$ cat src/rtl/mem_arb_pkg.sv
// Shared types and constants for the two-port memory arbiter.
package mem_arb_pkg;

    localparam int unsigned ADDR_W         = 32;
    localparam int unsigned DATA_W         = 32;
    localparam int unsigned BE_W           = 4;
    localparam int unsigned STARVE_MAX_DEF = 4;

    localparam logic [ADDR_W-1:0] WORD_MASK = 32'hfffffffc;

    typedef enum logic [1:0] {
        OWN_NONE = 2'd0,
        OWN_INST = 2'd1,
        OWN_DATA = 2'd2
    } owner_t;

    // Counter width able to hold 0..max (at least one bit).
    function automatic int unsigned cnt_width(input int unsigned max);
        return (max < 1) ? 1 : $clog2(max + 1);
    endfunction

endpackage

$ cat src/rtl/arb_starve_cnt.sv
// Saturating count of consecutive instruction-port denials.
module arb_starve_cnt
    import mem_arb_pkg::*;
#(
    parameter int unsigned MAX = STARVE_MAX_DEF,
    localparam int unsigned CW = cnt_width(MAX)
) (
    input  logic          clk,
    input  logic          reset,
    input  logic          inc,
    input  logic          clr,
    output logic [CW-1:0] count,
    output logic          at_max
);

    always_ff @(posedge clk or negedge reset) begin
        if (!reset) begin
            count <= '0;
        end else if (clr) begin
            count <= '0;
        end else if (inc && (count != CW'(MAX))) begin
            count <= count + CW'(1);
        end
    end

    assign at_max = (count == CW'(MAX));

endmodule

$ cat src/rtl/mem_arbiter.sv
// Arbitrates an instruction port and a data port onto one single-ported word memory.
module mem_arbiter
    import mem_arb_pkg::*;
#(
    parameter int unsigned STARVE_MAX = STARVE_MAX_DEF
) (
    input  logic              clk,
    input  logic              reset,
    input  logic              i_req,
    input  logic [ADDR_W-1:0] i_addr,
    output logic              i_gnt,
    output logic              i_rvalid,
    output logic [DATA_W-1:0] i_rdata,
    input  logic              d_req,
    input  logic [ADDR_W-1:0] d_addr,
    input  logic [DATA_W-1:0] d_wdata,
    input  logic [BE_W-1:0]   d_byteen,
    output logic              d_gnt,
    output logic              d_rvalid,
    output logic [DATA_W-1:0] d_rdata,
    output logic [ADDR_W-1:0] mem_addr,
    output logic [DATA_W-1:0] mem_wdata,
    output logic [BE_W-1:0]   mem_byteen,
    output logic              mem_re,
    input  logic [DATA_W-1:0] mem_rdata
);

    localparam int unsigned CW = cnt_width(STARVE_MAX);

    logic          at_max;
    logic          starve_inc;
    logic          starve_clr;
    logic [CW-1:0] starve_count_unused;
    logic          d_write;
    owner_t        owner;
    logic          owner_wr;

    // Grant selection and memory command; everything held at zero during reset.
    always_comb begin
        i_gnt      = 1'b0;
        d_gnt      = 1'b0;
        d_write    = 1'b0;
        mem_addr   = '0;
        mem_wdata  = '0;
        mem_byteen = '0;
        mem_re     = 1'b0;
        if (reset) begin
            i_gnt   = i_req && (!d_req || at_max);
            d_gnt   = d_req && !i_gnt;
            d_write = d_gnt && (d_byteen != '0);
            if (i_gnt) begin
                mem_addr = i_addr & WORD_MASK;
                mem_re   = 1'b1;
            end else if (d_gnt) begin
                mem_addr = d_addr & WORD_MASK;
                if (d_write) begin
                    mem_wdata  = d_wdata;
                    mem_byteen = d_byteen;
                end else begin
                    mem_re = 1'b1;
                end
            end
        end
    end

    assign starve_inc = i_req && !i_gnt;
    assign starve_clr = !starve_inc;

    arb_starve_cnt #(
        .MAX (STARVE_MAX)
    ) u_starve (
        .clk    (clk),
        .reset  (reset),
        .inc    (starve_inc),
        .clr    (starve_clr),
        .count  (starve_count_unused),
        .at_max (at_max)
    );

    // Owner of the access whose response appears next cycle.
    always_ff @(posedge clk or negedge reset) begin
        if (!reset) begin
            owner    <= OWN_NONE;
            owner_wr <= 1'b0;
            i_rvalid <= 1'b0;
            d_rvalid <= 1'b0;
        end else begin
            owner    <= i_gnt ? OWN_INST : (d_gnt ? OWN_DATA : OWN_NONE);
            owner_wr <= d_write;
            i_rvalid <= i_gnt;
            d_rvalid <= d_gnt;
        end
    end

    assign i_rdata = (owner == OWN_INST) ? mem_rdata : '0;
    assign d_rdata = ((owner == OWN_DATA) && !owner_wr) ? mem_rdata : '0;

endmodule

$ cat config.mk
export PLATFORM = asap7
export DESIGN_NAME = mem_arbiter
export DESIGN_NICKNAME = d
export VERILOG_FILES = /design/src/rtl/mem_arb_pkg.sv /design/src/rtl/arb_starve_cnt.sv /design/src/rtl/mem_arbiter.sv
export SDC_FILE = /design/constraint.sdc
export NUM_CORES = 1
export LEC_CHECK = 0
export ABC_AREA = 1
export BUFFER_PORTS_ARGS = -buffer_cell BUFx2_ASAP7_75t_R
export CAP_MARGIN = 15
export CORE_UTILIZATION = 38
export CORNER = BC
export DETAILED_ROUTE_END_ITERATION = 6
export PLACE_DENSITY = 0.95
export REMOVE_ABC_BUFFERS = 1
export SETUP_SLACK_MARGIN = 20.0
export SYNTH_ARGS = -nofsm -noshare
export SYNTH_HDL_FRONTEND = slang
export SYNTH_SLANG_ARGS = --single-unit
export TNS_END_PERCENT = 1
$ cat constraint.sdc
# times in ps, capacitances in fF
create_clock -name clk -period 260 [get_ports clk]
set_clock_uncertainty 5 [all_clocks]
set_input_delay 13 -clock clk [delete_from_list [all_inputs] [get_ports clk]]
set_output_delay 13 -clock clk [all_outputs]
set_load 5 [all_outputs]
==> After elaboration in Yosys (flattened, before gate mapping) <==
Cells that the tools add are included.
W data, S select, Z words.
{ "totals": {"regBits": 8, "latch_bits": 0, "ramBits": 0, "rom_bits": 0, "input_bits": 136, "out_inout_bits": 137, "elab_cells": 47, "mem_count": 0} }
{ "classes": {"addsub": 1, "mul": 0, "div_mod_pow": 0, "magnitude_cmp": 0, "eq_ne": 5, "shifts": 0, "muxes": 24, "bitwise_logic": 0, "reduce_logical": 12} }
{ "ops": {"columns": ["op", "n"], "rows": [
  ["$mux W32", 9],
  ["$mux W4", 4],
  ["$mux W1", 7],
  ["$logic_and A1 B1 Y1", 6],
  ["$mux W3", 2],
  ["$logic_not A1 Y1", 4],
  ["$mux W2", 2],
  ["$reduce_bool A4 Y1", 1],
  ["$add A3 B1 Y3 const B", 1],
  ["$eq A3 B3 Y1 const B", 1],
  ["$ne A3 B3 Y1 const B", 1],
  ["$eq A2 B1 Y1 const B", 1],
  ["$eq A2 B2 Y1 const B", 1],
  ["$ne A2 B1 Y1 const B", 1],
  ["$logic_or A1 B1 Y1", 1]
]} }

==> Depth between registers and ports, before layout <==
Gate-level depths: netlist (run 1).
{ "logic_depth": {"ltp_word": 10, "mapped_depth": 8, "depth_no_buf": 5} }

==> By module <==
Synthesis (run 1) repeated with hierarchy kept, for this count alone.
{ "hier_totals": {"cells_unflattened": 300, "hier_area_um2": 33.403} }
{ "by_module_without_submodules": {"columns": ["module", "instances", "cells_per_inst", "area_each_um2", "seq_area_each_um2"], "rows": [
  ["mem_arbiter", 1, 281, 30.399, 1.137],
  ["arb_starve_cnt", 1, 19, 3.003, 1.137]
]} }

==> Least setup slack after synthesis (run 1) <==
No wires, ideal clock.
{ "synth_path": {"path_kind": "register to output", "from": "register u_starve.count[1]", "to": "output mem_wdata[27]", "arrival_time_ps": 167.6, "t_required_ps": 242.0, "slack_ps": 74.4, "path_stages_with_launch": 7, "path_buffers": 2, "cell_sequence": "DFFASRHQNx1 NAND2x1 OAI21x1 AOI21x1 BUFx6f BUFx6f AND3x4"} }
{ "synth_between": {"elab_chain_len": 10} }
{ "synth_lines": {"columns": ["element", "line", "text"], "rows": [
  ["start, declared", "arb_starve_cnt.sv:12", "output logic [CW-1:0] count,"],
  ["start signal, assigned", "arb_starve_cnt.sv:22", "count <= count + CW'(1);"],
  ["$eq A3 B3 Y1 *", "arb_starve_cnt.sv:26", "assign at_max = (count == CW'(MAX));"],
  ["$logic_or A1 B1 Y1 *", "mem_arbiter.sv:48", "i_gnt = i_req && (!d_req || at_max);"],
  ["$logic_and A1 B1 Y1 *", "mem_arbiter.sv:48", null],
  ["$logic_not A1 Y1", "mem_arbiter.sv:49", "d_gnt = d_req && !i_gnt;"],
  ["$logic_and A1 B1 Y1", "mem_arbiter.sv:49", null],
  ["$logic_and A1 B1 Y1", "mem_arbiter.sv:50", "d_write = d_gnt && (d_byteen != '0);"],
  ["$mux W32", "mem_arbiter.sv:56", "if (d_write) begin"],
  ["$mux W32", "mem_arbiter.sv:54", "end else if (d_gnt) begin"],
  ["$mux W32 *", "mem_arbiter.sv:51", "if (i_gnt) begin"],
  ["$mux W32 *", "mem_arbiter.sv:47", "if (reset) begin"],
  ["end, declared", "mem_arbiter.sv:22", "output logic [DATA_W-1:0] mem_wdata,"]
]} }
Mark *: on every way between the ends. The rest lies on a longest branch, timed or not.

==> Final worst setup path (run 1) <==
Same ends and word-level chain as after synthesis.

==> results of run 1 <==
-- cell usage after synthesis --
master and n:
AOI21x1 2, NAND2x1 44, DFFASRHQNx1 6, BUFx12f 1, NAND2x2 20, XOR2x2 1, OR4x1 1, AOI211x1 3
BUFx3 1, NOR2x1 1, BUFx6f 2, XNOR2x2 1, OAI21x1 2, TIELOx1 1, AND2x2 37, NAND3x1 31
INVx1 5, AND3x1 61, TIEHIx1 1, AND3x4 4, BUFx2 25
-- sequential cells by signal (all words and copies together) (netlist names) --
signal and count:
owner 1, owner_wr 1, u_starve.count 3, d_rvalid 1
-- routing by layer --
| layer | vias to the layer above | track usage, % |
|---|---|---|
| M2 | 1609 | 19.0 |
| M4 | 97 | 10.0 |
| M5 | 2 | 6.00 |
| M3 | 349 | 20.7 |
| M1 | 1330 | - |
| M6 | 2 | 0 |
| M7 | - | 0 |
-- stage by stage --
step                      hold WS, ps  TNS (ps)  util, %  setup WS [ps]  cell area (um2)
after floorplan                 -8.90     -6509        -           -107             25.5
after CTS                        3.66         0     67.8           34.5             48.1
after global routing             4.29         0     67.8           22.8             48.1
final                            3.59         0     67.8           30.2             48.1
after detailed placement         32.6         0     67.0           46.9             47.6
after global placement           31.6         0     67.0           46.9             47.6
-- timing repair --
item                       CTS  global route
setup endpoints to repair    8             2
setup buffers                3             0
resized for setup            1             1
-- cell type report --
class,count,share of cell area [%]
Tie cell,8,0.727
Inverter,5,0.455
Multi-Input combinational cell,208,47.0
Clock buffer,3,0.455
Tap cell,62,3.76
Sequential cell,6,4.73
Timing Repair Buffer,278,42.8
-- final timing paths --
kind / start / endpoint / slack (ps) / cells after the start
max: u_starve.count[1] / mem_wdata[27] / 30 / 6
min: i_req / u_starve.count[0] / 4 / 3
max reg2reg: u_starve.count[1] / owner_wr / 92 / 5
min reg2reg: u_starve.count[2] / u_starve.count[2] / 58 / 2
max in group asynchronous: reset / d_rvalid / 212 / 2
min in group asynchronous: reset / u_starve.count[0] / 14 / 2
-- cells by family (layout without fill, tap and decap cells) --
kind of cell	Yosys count	count (layout)
buffers and inverters	34	286
DFF	6	6
other	2	8
AOI/OAI and AO/OA	7	7
xor gates and xnor gates	2	2
and+or+nand+nor	199	199
-- power by group --
part / switching, mW / leakage [nW] / internal, mW
Clock: 0.0122 / 0.130 / 0.0153
Combinational: 0.135 / 32.2 / 0.0962
Sequential: 0.00133 / 0.636 / 0.0252
-- worst reg2reg max path, stage by stage, from the launching register on --
cell and delay (ps):
DFFASRHQNx1 44, NAND2x1 15, OAI21x1 15, AOI21x1 16, BUFx3 35, AND2x2 24
==> impl_metrics.env, run 1 <==
export IMPL_grt_max_degree=41
export IMPL_dp_cells=564
export IMPL_globalplace_congestion=0.619
export IMPL_cts_clk_slew_worst_paths_ps=10
export IMPL_syn_cell_area_um2=27.7
export IMPL_core_area_um2=71.0
export IMPL_finalHoldViolations=0
export IMPL_slew_viol_final=0
export IMPL_num_antenna_cells=0
export IMPL_die_h_um=10.5
export IMPL_ant_nets=0
export IMPL_areaGrowthSynthToFinish_pct=73.9
export IMPL_dpl_hpwl_um=951
export IMPL_first_iter_violations=94
export IMPL_yosys_area_share_simple_pct=77.0
export IMPL_instances_no_fill=570
export IMPL_routed_via_density=5.95
export IMPL_dr_pass1_iters=3
export IMPL_yosysSeqAreaShare_pct=8.22
export IMPL_finalPower_mw=0.285
export IMPL_initial_core_util_pct=39.0
export IMPL_synth_comb_area_leader="simple AND/OR/NAND/NOR gates"
export IMPL_wirelength_mm=1.07
export IMPL_nets=646
export IMPL_via_count=3389
export IMPL_max_stage_delay_ps=44
export IMPL_drcViolationCount=0
export IMPL_grt_first_pass_wirelength_mm=1.62
export IMPL_yosys_top_cells_area="AND3x1 19%, NAND3x1 18%, NAND2x1 14%"
export IMPL_min_period_over_period_pct=88.4
export IMPL_rsz0062_at_grt="false"
export IMPL_cap_violations=0
export IMPL_final_cell_mix="269 x BUFx2, 61 x AND3x1, 44 x NAND2x1"
export IMPL_io_pins=273
export IMPL_cp_slowest_cell="DFFASRHQNx1"
export IMPL_wl_m3_um=440
export IMPL_worstMarginPinSlew_ps=130
export IMPL_worst_path_max_fanout=40
export IMPL_cts_made_buffers=3
export IMPL_io_buffers=266
export IMPL_cts_hold_buf=0
export IMPL_cts_root_buf="BUFx2"
export IMPL_m4_wirelength_um=230
export IMPL_hp_class="input port to flop"
export IMPL_critical_path_startpoint_type="flop"
export IMPL_crit_buf_inv=2
export IMPL_synth_seq_cells=6
export IMPL_seqCellArea_um2=2.27
export IMPL_yosys_warnings=1
export IMPL_drt_m2_wl_um=304
export IMPL_arrival_ps=212
export IMPL_cts_buffer_depth=2
export IMPL_clk_latency_ps=27
export IMPL_avgRoutedWirePerCell_um=1.88
export IMPL_crit_chain="NAND2x1, OAI21x1, AOI21x1, BUFx10, AND3x4, BUFx2"
export IMPL_leakage_nw=32.9
export IMPL_ir_drop_mv=1.04
export IMPL_synthCells=250
export IMPL_ys_types=21
export IMPL_max_freq_mhz=4350
export IMPL_synth_top_area_share_pct=19.3
export IMPL_period_minus_slack_ps=230
export IMPL_grt_overflow=0
export IMPL_required_ps=242
export IMPL_power_density_nw_per_um2=5930
export IMPL_crit_type="flop to primary output"
export IMPL_track_usage_pct=11.3
export IMPL_multiInputGateArea_um2=22.6
export IMPL_critPathTopFamily="buffers and inverters"
export IMPL_synth_xor_area_share_pct=1.16
export IMPL_nFillCells=366
export IMPL_syn_area_per_cell_um2=0.111
export IMPL_finalSetupViolCount=0
export IMPL_cts_sinks=6
export IMPL_synth_compound_area_share_pct=3.58
export IMPL_final_common_cell="BUFx2"
export IMPL_cts_tree="built"
export IMPL_relSlewSlack_pct=59.4
export IMPL_crit_path_end_kind="primary output"
export IMPL_status="completed"
export IMPL_rows=31
export IMPL_yosys_area_top_type="AND3x1"
export IMPL_first_global_vias=3348
export IMPL_drive_above_1_share_pct=67.7
export IMPL_dieArea_um2=111
export IMPL_cts_htree_levels=1
export IMPL_synthAdderAreaFrac_pct=0
export IMPL_die_w_um=10.5
(Power assumes the default switching activity.)
==> run 2, diff against run 1 <==
clock period = 270 ps   (was 260 ps; I/O delays follow)
==> run 2 against run 1 <==
Die area unchanged. Wire length down 0.56%. Power is 4.2% lower. Worst hold slack improved by 2.3 ps. Sequential share of layout area about the same. Final area fell by 0.42%. Global-route usage shrank 0.099 points. Core utilization down 0.29 points. Sequential cell count stayed put. Final cell count decreased by 0.35%. Setup slack got worse by 15 ps. Largest power group unchanged.
==> impl_metrics.env, run 2 (synthesized netlist as in run 1, its figures left out) <==
export IMPL_grt_max_degree=45
export IMPL_rsz0062_at_grt="false"
export IMPL_wirelength_mm=1.06
export IMPL_required_ps=252
export IMPL_rows=31
export IMPL_cap_violations=0
export IMPL_grt_first_pass_wirelength_mm=1.61
export IMPL_avgRoutedWirePerCell_um=1.87
export IMPL_highest_layer="M5"
export IMPL_period_minus_slack_ps=255
export IMPL_globalplace_congestion=0.603
export IMPL_status="completed"
export IMPL_dpl_hpwl_um=950
export IMPL_worstRegToRegCells=5
export IMPL_cts_hold_buf=0
export IMPL_drive_above_1_share_pct=67.6
export IMPL_routed_via_density=5.88
export IMPL_num_antenna_cells=0
export IMPL_ir_drop_mv=1.08
export IMPL_hp_start="i_req"
export IMPL_cts_made_buffers=3
export IMPL_hold_ws_ps=5.93
export IMPL_finalPower_mw=0.273
export IMPL_drcViolationCount=0
export IMPL_cp_slowest_cell="DFFASRHQNx1"
export IMPL_dieArea_um2=111
export IMPL_nFillCells=377
export IMPL_min_period_over_period_pct=94.5
export IMPL_core_area_um2=71.0
export IMPL_cts_root_buf="BUFx2"
export IMPL_io_pins=273
export IMPL_slew_viol_final=0
export IMPL_wl_m3_um=435
export IMPL_cts_tree="built"
export IMPL_die_h_um=10.5
export IMPL_max_freq_mhz=3920
export IMPL_tns_ps=0
export IMPL_critical_path_startpoint_type="flop"
export IMPL_final_common_cell="BUFx2"
export IMPL_cts_sinks=6
export IMPL_cts_htree_levels=1
export IMPL_first_global_vias=3354
export IMPL_relSlewSlack_pct=57.4
export IMPL_arrival_ps=237
export IMPL_worstMarginPinSlew_ps=136
export IMPL_hold_end="u_starve.count[1]"
export IMPL_crit_path_end_kind="primary output"
export IMPL_timing_rr_end="owner_wr"
export IMPL_drt_m2_wl_um=300
export IMPL_m4_wirelength_um=238
export IMPL_areaGrowthSynthToFinish_pct=73.1
export IMPL_leakage_nw=32.7
export IMPL_hp_class="input port to flop"
export IMPL_nets=644
export IMPL_via_count=3340
export IMPL_r2r_setup_slack_ps=85
export IMPL_dr_pass1_iters=3
export IMPL_regToRegStartpoint="u_starve.count[0]"
export IMPL_top_register="u_starve.count"
export IMPL_power_density_nw_per_um2=5700
export IMPL_clk_latency_ps=26
export IMPL_hold_depth=3
export IMPL_cts_buffer_depth=2
export IMPL_cts_clk_slew_worst_paths_ps=9
export IMPL_max_stage_delay_ps=55
export IMPL_io_buffers=266
export IMPL_finalHoldViolations=0
export IMPL_worst_path_max_fanout=44
export IMPL_final_cell_mix="269 x BUFx2, 61 x AND3x1, 44 x NAND2x1"
export IMPL_initial_core_util_pct=39.0
export IMPL_grt_overflow=0
export IMPL_first_iter_violations=97
export IMPL_ant_nets=0
export IMPL_finalSetupViolCount=0
export IMPL_track_usage_pct=11.2
export IMPL_crit_chain="NAND2x1, OAI21x1, AOI21x1, BUFx8, AND3x4, BUFx2"
export IMPL_die_w_um=10.5
export IMPL_largest_reg_flops=3
export IMPL_crit_type="flop to primary output"
==> run 2: cell count changes in the layout (fill, tap and decap cells not counted) <==
cell | before | now
BUFx10 | 1 | 0
BUFx3 | 10 | 8
BUFx8 | 0 | 1
==> run 2: per-stage QoR <==
step | utilization [%] | worst slack, ps | instance area [um2] | cells
after floorplan | - | -97.1 | 25.5 | 227
after global placement | 66.8 | 60.4 | 47.4 | 562
after detailed placement | 66.8 | 56.8 | 47.4 | 562
after CTS | 67.1 | 27.7 | 47.6 | 565
after global routing | 67.5 | 20.4 | 47.9 | 568
final | 67.5 | 14.8 | 47.9 | 568
==> run 2: what timing repair did <==
item / in CTS / in global routing
gates resized for setup: 0 / 1
setup buffers: 0 / 3
setup endpoints to repair: 0 / 21
==> run 2: layout make-up <==
cell class	instances	area, um2	share of cell area, %
multi-input combinational	208	22.6	47.2
tie	8	0.350	0.730
tap	62	1.81	3.77
clock buffer	3	0.219	0.456
timing repair buffer	276	20.4	42.6
sequential	6	2.27	4.75
inverter	5	0.219	0.456
==> run 2: worst max path at each step <==
| stage | from | endpoint | slack (ps) | cells after the start |
|---|---|---|---|---|
| floorplan | u_starve.count[0] | mem_wdata[0] | -97 | 4 |
| global placement | u_starve.count[0] | mem_wdata[28] | 60 | 6 |
| detailed placement | u_starve.count[0] | mem_wdata[30] | 57 | 6 |
| CTS | u_starve.count[0] | mem_wdata[30] | 28 | 6 |
| global route | u_starve.count[1] | mem_wdata[31] | 20 | 6 |
| finish | u_starve.count[0] | mem_wdata[29] | 15 | 6 |
==> run 2: per-layer routing <==
layer  vias up  GRT usage [%]
M4          96           9.99
M1        1326              -
M3         360           20.5
M2        1558           19.3
M6           0              0
M7           -              0
M5           0           5.47
==> run 2: worst max-delay path, delay by kind of cell (launching register included) <==
| family | cells | cell delay [ps] |
|---|---|---|
| AOI/OAI and AO/OA | 2 | 31 |
| buffers and inverters | 2 | 47 |
| DFF | 1 | 55 |
| and+or+nand+nor | 2 | 47 |
==> run 2: report_power, final <==
group          leakage, nW  internal [mW]  switching, mW
Clock                0.130         0.0147         0.0107
Combinational         32.0         0.0924          0.129
Sequential           0.636         0.0243        0.00231
Total                 32.7          0.131          0.142
==> run 3, diff against run 2 <==
CORE_ASPECT_RATIO = 2   (was unset)
==> run 3 against run 2 <==
Sequential share of layout area is 0.13 points lower. Global-route usage is 0.16 points higher. Sequential power is 3% lower. Largest power group unchanged. Wire length is 0.38% higher. Register-to-register slack better by 15 ps. Setup slack better by 9.0 ps. Clock power is 50% higher. Clock-buffer cell count stayed put. Die area is 1.9% higher. Largest cell class unchanged. Final area is 2.8% higher.
==> impl_metrics.env, run 3 (synthesized netlist as in run 1, its figures left out) <==
export IMPL_regToRegStartpoint="u_starve.count[0]"
export IMPL_final_common_cell="BUFx2"
export IMPL_rsz0062_at_grt="true"
export IMPL_max_freq_mhz=4060
export IMPL_hp_class="input port to flop"
export IMPL_drcViolationCount=0
export IMPL_dpl_hpwl_um=953
export IMPL_final_cell_mix="268 x BUFx2, 61 x AND3x1, 44 x NAND2x1"
export IMPL_die_h_um=14.1
export IMPL_worstMarginPinSlew_ps=136
export IMPL_dieArea_um2=113
export IMPL_nFillCells=383
export IMPL_track_usage_pct=11.3
export IMPL_required_ps=252
export IMPL_routed_via_density=5.60
export IMPL_ant_nets=0
export IMPL_min_period_over_period_pct=91.2
export IMPL_hold_depth=3
export IMPL_crit_path_end_kind="primary output"
export IMPL_cts_root_buf="BUFx4"
export IMPL_slew_viol_final=0
export IMPL_cts_made_buffers=3
export IMPL_r2r_setup_slack_ps=100
export IMPL_core_area_um2=71.2
export IMPL_period_minus_slack_ps=246
export IMPL_timing_rr_end="owner[0]"
export IMPL_io_pins=273
export IMPL_hold_end="u_starve.count[2]"
export IMPL_hp_start="d_req"
export IMPL_nets=649
export IMPL_initial_core_util_pct=38.9
export IMPL_drive_above_1_share_pct=67.9
export IMPL_arrival_ps=228
export IMPL_grt_first_pass_wirelength_mm=1.64
export IMPL_cts_sinks=6
export IMPL_post_route_util_pct=69.2
export IMPL_critical_path_startpoint_type="flop"
export IMPL_crit_type="flop to primary output"
export IMPL_relSlewSlack_pct=57.7
export IMPL_rows=44
export IMPL_cts_tree="built"
export IMPL_largest_reg_flops=3
export IMPL_wirelength_mm=1.07
export IMPL_num_antenna_cells=0
export IMPL_multiInputGateArea_um2=22.6
export IMPL_power_density_nw_per_um2=5860
export IMPL_clk_latency_ps=34
export IMPL_cts_buffer_depth=2
export IMPL_worstRegToRegCells=6
export IMPL_avgRoutedWirePerCell_um=1.78
export IMPL_placed_cell_area_um2=48.5
export IMPL_io_buffers=266
export IMPL_globalplace_congestion=0.624
export IMPL_leakage_nw=33.2
export IMPL_max_stage_delay_ps=48
export IMPL_cp_slowest_cell="DFFASRHQNx1"
export IMPL_worst_path_max_fanout=41
export IMPL_dr_pass1_iters=4
export IMPL_areaGrowthSynthToFinish_pct=78.0
export IMPL_via_count=3354
export IMPL_seqCellArea_um2=2.27
export IMPL_cts_htree_levels=1
export IMPL_die_w_um=8.03
export IMPL_grt_overflow=0
export IMPL_finalSetupViolCount=0
export IMPL_cap_violations=0
export IMPL_crit_chain="NAND2x1, OAI21x1, AOI21x1, BUFx10, AND3x4, BUFx2"
export IMPL_cts_clk_slew_worst_paths_ps=8
export IMPL_first_global_vias=3399
export IMPL_status="completed"
export IMPL_ir_drop_mv=1.65
export IMPL_first_iter_violations=50
export IMPL_finalHoldViolations=0
export IMPL_grt_max_degree=42
export IMPL_post_route_cell_area_um2=49.3
export IMPL_top_register="u_starve.count"
## run 3: changes by cell type in the layout (fill, tap and decap cells not counted), sizes merged
| cell | change |
|---|---|
| BUF | +5 |
## run 3: where the power goes
part           internal, mW  switching, mW  leakage, nW  total [mW]
sequential           0.0243        0.00145        0.636      0.0258
combinational        0.0941          0.130         32.4       0.225
clock                0.0263         0.0117        0.228      0.0380
total                 0.145          0.144         33.2       0.288
## run 3: metrics by stage
| step | cells | total power, mW | hold WS [ps] | setup TNS [ps] | worst slack [ps] |
|---|---|---|---|---|---|
| after floorplan | 227 | 0.153 | -8.40 | -5793 | -97.1 |
| after global placement | 591 | 0.245 | 26.7 | 0 | 56.5 |
| after detailed placement | 591 | 0.248 | 27.4 | 0 | 53.7 |
| after CTS | 599 | 0.289 | 1.28 | 0 | 31.7 |
| after global routing | 599 | 0.298 | 2.52 | 0 | 19.4 |
| final | 599 | 0.288 | 2.64 | 0 | 23.8 |
## run 3: final cells by class
class / instances / area share (%)
tap: 88 / 5.21
timing repair buffer: 281 / 42.5
inverter: 5 / 0.444
multi-input combinational: 208 / 45.9
tie: 8 / 0.710
sequential: 6 / 4.62
clock buffer: 3 / 0.622
## run 3: layer usage
layer	routed length, um	vias up	GRT usage [%]
M7	0	-	0
M4	223	65	10.1
M6	0	0	0
M5	63	0	4.44
M1	-	1336	-
M2	320	1582	20.3
M3	460	371	21.3
## run 3: worst max-delay path, delay by kind of cell, from the launching register on
kind / cells / cell delay, ps
AO/OA/AOI/OAI: 2 / 36
buffers and inverters: 2 / 45
flip-flops: 1 / 48
AND/OR/NAND/NOR: 2 / 43
## run 3: how the worst max path moves through the flow
| stage | start | endpoint | slack [ps] | cells after the start |
|---|---|---|---|---|
| 2_1_floorplan | u_starve.count[0] | mem_wdata[0] | -97 | 4 |
| 6_report | u_starve.count[0] | mem_wdata[27] | 24 | 6 |
| 5_1_grt | u_starve.count[0] | mem_addr[5] | 19 | 7 |
| 3_5_place_dp | u_starve.count[0] | mem_wdata[27] | 54 | 6 |
| 4_1_cts | u_starve.count[0] | mem_wdata[27] | 32 | 6 |
| 3_3_place_gp | u_starve.count[0] | mem_wdata[28] | 57 | 6 |
## run 3: what timing repair did
item,CTS,global route
setup endpoints to repair,23,16
hold buffers,2,0
gates resized for setup,0,2
setup buffers,3,0
hold endpoints to repair,9,0
